File: src/rtl/alu_arbiter.sv
// Two-requester round-robin front end for a single shared ALU.
// One operation is in flight at a time. MUL and DIV hold the ALU for MC_WAIT extra cycles.
module alu_arbiter #(
   parameter int MC_WAIT = 1
) (
   input  logic        clock,
   input  logic        reset,

   input  logic        req0_valid,
   output logic        req0_ready,
   input  logic [4:0]  req0_op,
   input  logic [31:0] req0_a,
   input  logic [31:0] req0_b,

   input  logic        req1_valid,
   output logic        req1_ready,
   input  logic [4:0]  req1_op,
   input  logic [31:0] req1_a,
   input  logic [31:0] req1_b,

   output logic [4:0]  alu_control,
   output logic [31:0] alu_data1,
   output logic [31:0] alu_data2,
   input  logic [31:0] alu_result,
   input  logic        alu_zero,

   output logic        rsp_valid,
   input  logic        rsp_ready,
   output logic        rsp_id,
   output logic [31:0] rsp_result,
   output logic        rsp_zero,
   output logic        rsp_err
);

   localparam logic [1:0] IDLE = 2'd0;
   localparam logic [1:0] EXEC = 2'd1;
   localparam logic [1:0] WAIT = 2'd2;
   localparam logic [1:0] RESP = 2'd3;

   localparam logic [4:0] OP_MUL = 5'b01000;
   localparam logic [4:0] OP_DIV = 5'b01001;
   localparam logic [4:0] OP_NOP = 5'b10101;

   localparam logic [3:0] WAIT_LOAD = 4'(MC_WAIT);

   logic [1:0]  state;
   logic [4:0]  lat_op;
   logic [31:0] lat_a;
   logic [31:0] lat_b;
   logic        lat_id;
   logic        last_grant;
   logic [3:0]  wait_cnt;

   logic        grant_any;
   logic        grant_id;
   logic        lat_illegal;
   logic        lat_muldiv;
   logic        alu_drive;

   // Grant is a pure function of IDLE and the valids, so ready rises in the same cycle as valid.
   assign grant_any  = (state == IDLE) && !reset && (req0_valid || req1_valid);
   assign grant_id   = (req0_valid && req1_valid) ? ~last_grant : req1_valid;
   assign req0_ready = grant_any && !grant_id;
   assign req1_ready = grant_any &&  grant_id;

   assign lat_illegal = (lat_op > OP_NOP);
   assign lat_muldiv  = (lat_op == OP_MUL) || (lat_op == OP_DIV);

   // Illegal opcodes never reach the ALU. It sees a NOP with zeroed operands instead.
   assign alu_drive   = ((state == EXEC) || (state == WAIT)) && !lat_illegal;
   assign alu_control = alu_drive ? lat_op : OP_NOP;
   assign alu_data1   = alu_drive ? lat_a  : 32'd0;
   assign alu_data2   = alu_drive ? lat_b  : 32'd0;

   assign rsp_valid = (state == RESP);

   // NOTE: all state here is registered with non-blocking assignments so every
   // branch reads the pre-edge values, independent of statement order.
   always_ff @(posedge clock) begin
      if (reset) begin
         state      <= IDLE;
         lat_op     <= OP_NOP;
         lat_a      <= 32'd0;
         lat_b      <= 32'd0;
         lat_id     <= 1'b0;
         last_grant <= 1'b1;
         wait_cnt   <= 4'd0;
         rsp_id     <= 1'b0;
         rsp_result <= 32'd0;
         rsp_zero   <= 1'b0;
         rsp_err    <= 1'b0;
      end else begin
         case (state)
            IDLE: begin
               if (grant_any) begin
                  lat_op     <= grant_id ? req1_op : req0_op;
                  lat_a      <= grant_id ? req1_a  : req0_a;
                  lat_b      <= grant_id ? req1_b  : req0_b;
                  lat_id     <= grant_id;
                  last_grant <= grant_id;
                  state      <= EXEC;
               end
            end
            EXEC: begin
               if (lat_illegal) begin
                  rsp_id     <= lat_id;
                  rsp_result <= 32'd0;
                  rsp_zero   <= 1'b0;
                  rsp_err    <= 1'b1;
                  state      <= RESP;
               end else if (lat_muldiv) begin
                  wait_cnt <= WAIT_LOAD;
                  state    <= WAIT;
               end else begin
                  rsp_id     <= lat_id;
                  rsp_result <= alu_result;
                  rsp_zero   <= alu_zero;
                  rsp_err    <= 1'b0;
                  state      <= RESP;
               end
            end
            WAIT: begin
               // Counter is loaded with MC_WAIT, so the capture happens on the MC_WAIT-th WAIT cycle.
               if (wait_cnt <= 4'd1) begin
                  wait_cnt   <= 4'd0;
                  rsp_id     <= lat_id;
                  rsp_result <= alu_result;
                  rsp_zero   <= alu_zero;
                  rsp_err    <= 1'b0;
                  state      <= RESP;
               end else begin
                  wait_cnt <= wait_cnt - 4'd1;
               end
            end
            RESP: begin
               if (rsp_ready) begin
                  state <= IDLE;
               end
            end
            default: state <= IDLE;
         endcase
      end
   end

endmodule

File: config.mk
export PLATFORM = ihp-sg13g2
export DESIGN_NAME = alu_arbiter
export DESIGN_NICKNAME = d
export VERILOG_FILES = /design/src/rtl/alu_arbiter.sv
export SDC_FILE = /design/constraint.sdc
export NUM_CORES = 1
export LEC_CHECK = 0
export BUFFER_PORTS_ARGS = -buffer_cell sg13g2_buf_2
export CORE_UTILIZATION = 45
export CTS_BUF_LIST = sg13g2_buf_4 sg13g2_buf_8 sg13g2_buf_16
export CTS_CLUSTER_DIAMETER = 30
export DETAILED_ROUTE_END_ITERATION = 10
export PLACE_DENSITY = 0.75
export SYNTH_ARGS = -nofsm -noshare
export SYNTH_HDL_FRONTEND = slang
export SYNTH_SLANG_ARGS = --single-unit
File: constraint.sdc
create_clock -name clock -period 0.9 [get_ports clock]
set_input_delay 0 -clock clock [delete_from_list [all_inputs] [get_ports clock]]
set_output_delay 0 -clock clock [all_outputs]
set_load 0.02 [all_outputs]
==> run metrics, run 1 <==
Max stage delay on crit path between 150 and 200 ps; Synth Cell Area 11400 sq um; most frequent cell on the critical path buf_8; FF-to-FF End lat_b[3]$_SDFFE_PP0P_; Mapped Cells approximately 640; Die W 194 microns; Worst Hold Class in -> reg; Min-Delay Endpoint lat_a[0]$_SDFFE_PP0P_; commonest non-fill, non-tap cell in the layout buf_2; worst reg-to-reg setup slack -320 ps; Routed WL between 30 and 40 mm; RSZ-0062 raised after global routing true; first-pass GRT wire length between 50 and 60 mm; crit end category output port; DRT Pass-1 Iters 4; vias ~7300; Total Nets Final between 1000 and 1500; Max Cap Viol 0; ant diodes 0; crit-path cells buf_1, nand2b_1, and2_1, nor2_2, buf_8, buf_8, and2_2, buf_8; #FFs+latches synth about 110; setup ws final -429 ps; synth top area cells dfrbpq_1 48%, mux2_1 14%, and2_1 5.7%, nand2_1 5.5%, a21o_1 3.9%; slew at the pin closest to its max-slew limit approximately 240 ps; reg2reg start state[0]$_SDFFE_PP0P_; Die Ht a little under 200 microns; Placement Cell Area around 16000 sq um; CTS tree done; Critical Path RT 900 ps; Well Taps 0; total track usage 0.129; Post-Layout Cell Count between 1000 and 1500; fillers a little over 700; clock latency on the worst-skew pair ~310 ps; Core ar. ~25000 sq um; Max Slew Vio Count 0; clk slew on worst S/H paths ~30 ps; # IOs between 200 and 300; placed instance count roughly 1100; Synth top area share 0.483; top_reg_cell synth dfrbpq_1; Clock Root Buffer buf_8; Clock Sinks between 100 and 150; failing checks max-fanout violations, negative setup slack; largest net degree at the start of global routing 17; 1st-iter DRT viols about 630; layout cell share with drive strength beyond 1 0.369; vias in the first global route approximately 7100; initial antenna violation count 0; run status complete, but fails checks; final setup TNS -51460 ps; Synth area leader dfrbpq_1; Worst Skew approximately 12 ps; pwr dens ~780 nW/um^2; Final Setup Violations 183; critical path arrival roughly 1300 ps; CP Class reg -> out; wire per inst 30.6 microns; leakage power 519 nW; dpl hpwl around 23 mm; CTS H-tree depth 4; min-delay src req1_a[0]; num rows 41; Register-to-Register Path Depth 11; YS warnings 1; max-fanout violation count 1; count of cell types in the netlist 30; fmax 752 MHz; final hold violations 0; CP max stage cell dfrbpq_2; DIE AREA roughly 38000 sq um; Initial Utilization 0.463; ANT nets after route 0; syn avg cell area around 18 sq um; Via density around 5.6; final worst path period share 1.48; Worst Hold Depth 3; min Tclk post-route around 1300 ps; commonest cells after routing, fill and taps aside 240 x buf_2, 148 x dlygate4sd3_1, 113 x buf_8; worst vdd ir about 0.013 V; Congestion Overflow GR 0; Critical Path Source Type register; Design Area, Final ~21000 sq um; post-synthesis sequential area ratio 0.483; relative slew slack 0.904; Final GP Congestion about 0.60; DRC violations left 0; Inserted Clock Buffers 17; number of port buffers 282; maximum fanout along the worst path 8; area delta synth->final 83.8%; Longest Clk Path Bufs 2
==> final cells by class <==
| cell class | count | area [sq um] | area share |
|---|---|---|---|
| Timing Repair Buffer | 576 | 8500 | 0.407 |
| Sequential cell | 112 | 5490 | 0.263 |
| Multi-Input combinational cell | 462 | 5310 | 0.254 |
| Tie cell | 112 | 813 | 0.0389 |
| Clock buffer | 17 | 749 | 0.0359 |
| Inverter | 5 | 29.0 | 0.00139 |
==> logic make-up after synthesis <==
family / after synthesis / synth area share
AND/OR/NAND/NOR: 268 / 0.208
flip-flops: 112 / 0.483
AO/OA/AOI/OAI: 106 / 0.100
multiplexers: 88 / 0.140
buffers and inverters: 67 / 0.0682
other: 1 / 0.000639
==> per-layer routing <==
| metal | vias to the layer above | global-route usage | routed length [microns] |
|---|---|---|---|
| Metal5 | - | 0 | 1 |
| Metal4 | 2 | 0.00901 | 2820 |
| Metal3 | 355 | 0.177 | 15100 |
| Metal2 | 3408 | 0.347 | 21300 |
| Metal1 | 3488 | - | - |
==> power by group <==
part           switching, mW  total, mW  internal (mW)
sequential             0.224       7.75           7.53
combinational           1.81       4.57           2.75
clock                   1.41       4.07           2.66
==> how the worst max path moves through the flow <==
stage | from | to | slack, ps | depth (start not counted)
floorplan | state[0]$_SDFFE_PP0P_ | rsp_result[0]$_SDFFE_PP0P_ | -120 | 9
global placement | state[1]$_SDFFE_PP0P_ | rsp_result[11]$_SDFFE_PP0P_ | -130 | 5
detailed placement | lat_op[3]$_SDFFE_PP0P_ | rsp_result[31]$_SDFFE_PP0P_ | -150 | 6
CTS | state[0]$_SDFFE_PP0P_ | alu_data2[22] | -360 | 8
global route | state[0]$_SDFFE_PP0P_ | alu_data1[17] | -520 | 8
finish | state[0]$_SDFFE_PP0P_ | alu_data2[2] | -430 | 8
==> what timing repair did <==
action                     4_1_cts  5_1_grt
setup buffers                   10       15
resized for setup              107       77
setup endpoints to repair      180      183
hold endpoints to repair        95        0
hold buffers                   148        0
pin swaps                       21       25
==> sequential cells by signal (all words and copies together) (netlist names) <==
register / count
last_grant: 1
lat_a: 32
lat_b: 32
lat_id: 1
lat_op: 5
rsp_err: 1
rsp_id: 1
rsp_result: 32
rsp_zero: 1
state: 2
wait_cnt: 4
==> Yosys cell counts (2+ instances only) <==
| cell type | n |
|---|---|
| nand4_1 | 34 |
| buf_4 | 13 |
| buf_2 | 21 |
| nor4_1 | 2 |
| dfrbpq_1 | 112 |
| buf_1 | 18 |
| nor3_1 | 5 |
| and2_1 | 72 |
| mux2_1 | 88 |
| inv_1 | 4 |
| o21ai_1 | 41 |
| a21o_1 | 35 |
| nand2b_1 | 7 |
| buf_8 | 10 |
| a22oi_1 | 25 |
| a21oi_1 | 4 |
| and3_1 | 2 |
| nor2b_1 | 44 |
| or2_1 | 6 |
| nand2_1 | 86 |
| nor2_1 | 4 |
==> critical path: cells and delay by family, from the launching register on <==
kind	cells	cell delay (ps)
and+or+nand+nor	4	440
buffers and inverters	4	390
DFF	1	190
==> metrics by stage <==
stage | setup slack [ps] | hold WS [ps] | total power [mW] | utilization
floorplan | -118 | 93.5 | 9.59 | -
global placement | -127 | 158 | 10.9 | 0.642
detailed placement | -150 | 162 | 10.9 | 0.642
CTS | -363 | 0.0318 | 15.9 | 0.819
global route | -519 | 1.90 | 16.9 | 0.851
finish | -429 | 10.8 | 16.4 | 0.851
Note: power is estimated with default switching activity, not from simulation.
==> run 2, diff against run 1 <==
- CORE_MARGIN: unset -> 22
- SETUP_SLACK_MARGIN: unset -> 0.3
==> run 2 against run 1 <==
- the run still ends with max-fanout violations, negative setup slack unresolved
- sequential power rose by 2%
- worst setup slack lost 120 ps
- clock power up 3%
- highest routed layer is now Metal4
- clock skew down 5.5 ps
- die area is 9.5% higher
- cell area is 7.8% higher
- register-to-register slack got worse by 150 ps
- critical path type unchanged
- first-iteration DRC count increased by 68%
- clock-buffer cell count stayed put
- global-route usage rose by 1.4 points
- combinational power is 24% higher
==> run metrics, run 2 (synthesized netlist as in run 1, its figures left out) <==
run status complete, but fails checks (unchanged); failing checks max-fanout violations, negative setup slack (unchanged); Final Setup Violations 184 (was 183); Congestion Overflow GR 0 (unchanged); leakage power 488 nW (was 519 nW); Die Ht 203 microns (was 194 microns); Routed WL 54.7 mm (was 39.3 mm); Well Taps 0 (unchanged); vias in the first global route 7828 (was 7102); RSZ-0062 raised after global routing true (unchanged); Via density 6.50 (was 5.65); initial antenna violation count 0 (unchanged); CP Class reg -> out (unchanged); Comb power frac 0.318 (was 0.279); Worst Hold Class in -> reg (unchanged); Top Registers lat_a: 32 flops, lat_b: 32 flops, rsp_result: 32 flops (unchanged); Hold WS 17.6 ps (was 10.8 ps); dpl hpwl 24.7 mm (was 23.1 mm); Clock Sinks 112 (unchanged); pwr dens 788 nW/um^2 (was 785 nW/um^2); Critical Path RT 900 ps (about the same); placed instance count 1107 (was 1098); num rows 41 (unchanged); critical path arrival 1450 ps (was 1330 ps); Critical Path Source Type register (unchanged); slew at the pin closest to its max-slew limit 211 ps (was 241 ps); Max Slew Vio Count 0 (unchanged); CTS tree done (unchanged); Total Nets Final 1522 (was 1462); 1st-iter DRT viols 1061 (was 632); clock power share 0.237 (was 0.248); # IOs 283 (unchanged); relative slew slack 0.916 (was 0.904); ant diodes 0 (unchanged); Worst Skew 6.45 ps (was 11.9 ps); vias 8732 (was 7253); Die W 203 microns (was 194 microns); Max Cap Viol 0 (unchanged); Inserted Clock Buffers 17 (unchanged); clock latency on the worst-skew pair 300 ps (was 310 ps); DRC violations left 0 (unchanged); clk slew on worst S/H paths 30 ps (about the same); switching power total 4.09 mW (was 3.45 mW); final worst path period share 1.61 (was 1.48); largest net degree at the start of global routing 17 (unchanged); crit end category output port (unchanged); maximum fanout along the worst path 4 (was 8); Core ar. 24500 sq um (unchanged); DIE AREA 41200 sq um (was 37600 sq um); worst vdd ir 0.00969 V (was 0.0131 V); Clock Root Buffer buf_8 (unchanged); commonest cells after routing, fill and taps aside 205 x buf_2, 162 x dlygate4sd3_1, 155 x buf_8 (was 240 x buf_2, 148 x dlygate4sd3_1, 113 x buf_8); commonest non-fill, non-tap cell in the layout buf_2 (unchanged); fillers 481 (was 721); total track usage 0.143 (was 0.129); number of port buffers 282 (unchanged); area delta synth->final 98.0% (was 83.8%); final hold violations 0 (unchanged); first-pass GRT wire length 65.3 mm (was 53.8 mm); cell internal pwr 13.7 mW (was 12.9 mW); fmax 689 MHz (was 752 MHz); sequential share of power 0.445 (was 0.473); DRT Pass-1 Iters 4 (unchanged); ANT nets after route 0 (unchanged); Final GP Congestion 0.618 (was 0.600); Post-Layout Cell Count 1344 (was 1284); layout cell share with drive strength beyond 1 0.406 (was 0.369); max-fanout violation count 1 (unchanged); CTS H-tree depth 4 (unchanged); Longest Clk Path Bufs 2 (unchanged); setup ws final -551 ps (was -429 ps); wire per inst 40.7 microns (was 30.6 microns); Power Total 17.7 mW (was 16.4 mW); Initial Utilization 0.463 (unchanged); Sw Ratio 0.231 (was 0.210); Core Util, Final 0.917 (was 0.851); min Tclk post-route 1450 ps (was 1330 ps)
==> run 2: worst paths after layout <==
kind | from | end | slack [ps] | cells after the start
worst max-delay path | state[1]$_SDFFE_PP0P_ | alu_data1[24] | -550 | 9
worst min-delay path | req1_a[4] | lat_a[4]$_SDFFE_PP0P_ | 20 | 3
worst max register to register | state[1]$_SDFFE_PP0P_ | lat_b[20]$_SDFFE_PP0P_ | -470 | 10
worst min register to register | rsp_result[29]$_SDFFE_PP0P_ | rsp_result[29]$_SDFFE_PP0P_ | 340 | 2
==> run 2: cell type report <==
cell class	instances	area, sq um	share of cell area
inverter	5	29.0	0.00129
timing repair buffer	636	10000	0.445
clock buffer	17	749	0.0333
sequential	112	5560	0.247
multi-input combinational	462	5350	0.238
tie	112	813	0.0361
==> run 2: metal layers <==
layer	wire length (microns)	GRT usage
Metal5	0	0
Metal4	7840	0.0158
Metal3	19000	0.183
Metal2	27900	0.399
==> run 2: timing repair <==
item / CTS / global route
pin swaps: 33 / 82
hold endpoints to repair: 100 / 0
gates resized for setup: 241 / 71
setup buffers: 27 / 31
setup endpoints to repair: 219 / 219
hold buffers: 162 / 0
gates cloned: 0 / 0
==> run 2: power by group through the flow <==
| stage | clock network [mW] | logic (mW) | registers [mW] |
|---|---|---|---|
| after detailed placement | 0 | 3.03 | 7.78 |
| after global routing | 4.37 | 5.85 | 7.92 |
| after global placement | 0 | 2.99 | 7.77 |
| final | 4.20 | 5.65 | 7.89 |
| after floorplan | 0 | 1.91 | 7.82 |
| after CTS | 4.11 | 4.63 | 7.80 |
==> run 2: worst max-delay path, cell delays in order, from the launching register on <==
cell      delay (ps)
dfrbpq_2         200
buf_2             90
nand2b_1         110
and2_2           150
nor2_2           100
buf_8            120
buf_16            90
buf_8             70
and2_2           120
buf_8             90
==> run 2: stage by stage <==
step           worst slack, ps  cell area (sq um)  TNS, ps
3_3_place_gp              -174              15700   -17910
6_report                  -551              22500   -73990
2_1_floorplan             -118              12500    -7660
3_5_place_dp              -258              15700   -20840
5_1_grt                   -606              22500   -82500
4_1_cts                   -442              21500   -44840
==> run 3, diff against run 2 <==
- CORE_UTILIZATION: 45 -> 35
- CTS_BUF_LIST: sg13g2_buf_4 sg13g2_buf_8 sg13g2_buf_16 -> sg13g2_buf_4
- HOLD_SLACK_MARGIN: unset -> 0.15
- PLACE_DENSITY: 0.75 -> 0.6
==> run 3 against run 2 <==
- worst hold slack better by 35 ps
- sequential cell count did not move
- clock skew decreased by 1.6 ps
- die area rose by 22%
- critical path depth down 2
- sequential power fell by 2%
- the flow still finishes with violations (max-fanout violations, negative setup slack)
- register-to-register slack improved by 220 ps
- largest cell class unchanged
- non-clock buffer count grew 14
- final cell count grew 1.0%
- combinational power shrank 8.5%
==> run metrics, run 3 (synthesized netlist as in run 1, its figures left out) <==
ant diodes 0 (unchanged); pre-CTS WS -187 ps (was -258 ps); slew at the pin closest to its max-slew limit 186 ps (was 211 ps); max-fanout violation count 1 (unchanged); CTS tree done (unchanged); leakage power 914 nW (was 488 nW); cell family with most CP delay simple AND/OR/NAND/NOR gates (unchanged); 1st-iter DRT viols 353 (was 1061); CTS H-tree depth 4 (unchanged); area delta synth->final 91.7% (was 98.0%); # IOs 283 (unchanged); Congestion Overflow GR 0 (unchanged); Reg area 5560 sq um (about the same); Well Taps 0 (unchanged); Max Cap Viol 0 (unchanged); num rows 47 (was 41); Total Nets Final 1536 (was 1522); first-pass GRT wire length 56.9 mm (was 65.3 mm); Hold WS 52.5 ps (was 17.6 ps); Inserted Clock Buffers 17 (unchanged); CP Class reg -> out (unchanged); min Tclk post-route 1270 ps (was 1450 ps); DIE AREA 50300 sq um (was 41200 sq um); Via density 5.24 (was 6.50); Longest Clk Path Bufs 2 (unchanged); vias in the first global route 7643 (was 7828); fmax 790 MHz (was 689 MHz); Clock Root Buffer buf_4 (was buf_8); total track usage 0.100 (was 0.143); relative slew slack 0.926 (was 0.916); Worst Hold Class in -> reg (unchanged); commonest non-fill, non-tap cell in the layout buf_2 (unchanged); vias 7122 (was 8732); clk slew on worst S/H paths 50 ps (was 30 ps); layout cell share with drive strength beyond 1 0.381 (was 0.406); Critical Path Source Type register (unchanged); Top Registers lat_a: 32 flops, lat_b: 32 flops, rsp_result: 32 flops (unchanged); Core Util, Final 0.682 (was 0.917); Routed WL 38.5 mm (was 54.7 mm); number of port buffers 282 (unchanged); Max stage delay on crit path 200 ps (about the same); commonest cells after routing, fill and taps aside 198 x buf_2, 174 x dlygate4sd3_1, 157 x buf_8 (was 205 x buf_2, 162 x dlygate4sd3_1, 155 x buf_8); wire per inst 28.3 microns (was 40.7 microns); Initial Utilization 0.355 (was 0.463); RSZ-0062 raised after global routing true (unchanged); crit end category output port (unchanged); Critical Path RT 900 ps (about the same); Final Setup Violations 181 (was 184); fillers 1396 (was 481); CP max stage cell dfrbpq_2 (unchanged); final hold violations 0 (unchanged); Die Ht 224 microns (was 203 microns); DRT Pass-1 Iters 4 (unchanged); critical path arrival 1270 ps (was 1450 ps); clock latency on the worst-skew pair 310 ps (was 300 ps); Post-Layout Cell Count 1358 (was 1344); crit-path cells nand2b_1, and2_2, nor2_2, buf_8, buf_8, and2_2, buf_8 (was buf_2, nand2b_1, and2_2, nor2_2, buf_8, buf_16, buf_8, and2_2, buf_8); Final GP Congestion 0.601 (was 0.618); ANT nets after route 0 (unchanged); Buffers & Inverters on Critical Path 3 (was 5); pwr dens 675 nW/um^2 (was 788 nW/um^2); maximum fanout along the worst path 8 (was 4); Core ar. 32000 sq um (was 24500 sq um); most frequent cell on the critical path buf_8 (unchanged); Clock Sinks 112 (unchanged); setup ws final -365 ps (was -551 ps); dpl hpwl 25.0 mm (was 24.7 mm); Max Slew Vio Count 0 (unchanged); initial antenna violation count 0 (unchanged); Worst Skew 4.83 ps (was 6.45 ps); largest net degree at the start of global routing 17 (unchanged); run status complete, but fails checks (unchanged); failing checks max-fanout violations, negative setup slack (unchanged); placed instance count 1111 (was 1107); worst vdd ir 0.0132 V (was 0.00969 V); hold_buf cts 174 (was 162); Multi-input gate area 5290 sq um (was 5350 sq um); Die W 224 microns (was 203 microns); DRC violations left 0 (unchanged); final worst path period share 1.41 (was 1.61)
[run 3: cell count changes in the layout (fill, tap and decap cells not counted), moves of 7 or more]
cell / previous run / this run
dlygate4sd3_1: 162 / 174
buf_4: 7 / 26
buf_16: 42 / 15
nand2_2: 9 / 1
buf_2: 205 / 198
buf_1: 82 / 97
nand2_1: 77 / 85
[run 3: final timing paths]
check	slack [ps]	endpoint	start	cells after the start
min	50	state[0]$_SDFFE_PP0P_	req1_valid	5
max	-370	alu_data1[13]	state[1]$_SDFFE_PP0P_	7
min reg2reg	320	rsp_id$_SDFFE_PP0P_	lat_id$_SDFFE_PP0P_	2
max reg2reg	-250	rsp_err$_SDFFE_PP0P_	state[0]$_SDFFE_PP0P_	9
[run 3: worst reg2reg max path, stage delays in order (launching register included)]
cell and delay (ps):
dfrbpq_2 200, buf_1 110, nor2b_2 120, o21ai_1 60
buf_2 120, buf_8 90, buf_16 70, buf_1 70
nand3b_1 100, a21oi_1 80
[run 3: what timing repair did]
item	in CTS	in global routing
setup buffers	51	5
endpoints found under the hold margin	109	13
gates resized for setup	234	28
setup endpoints to repair	219	219
pin swaps	34	32
[run 3: cell type report]
class | count | area share
Clock buffer | 17 | 0.0113
Inverter | 5 | 0.00133
Multi-Input combinational cell | 462 | 0.243
Sequential cell | 112 | 0.255
Tie cell | 112 | 0.0373
Timing Repair Buffer | 650 | 0.452
[run 3: power breakdown]
group	internal, mW	switching (mW)	total (mW)
logic	3.33	1.84	5.17
clock network	0.693	1.08	1.77
registers	7.53	0.241	7.77
[run 3: layer usage]
metal   track usage  up-vias  wire (microns)
Metal1            -     3632               -
Metal5            0        -               6
Metal4      0.00358        2            1410
Metal3        0.149      202           15900
Metal2        0.261     3286           21100
[run 3: stage by stage]
step	cell area (sq um)	setup TNS (ps)	power, mW
floorplan	12500	-7660	9.73
global placement	15800	-19120	10.9
detailed placement	15800	-20680	10.9
CTS	21400	-44110	14.4
global route	21800	-58540	15.3
finish	21800	-41940	14.7
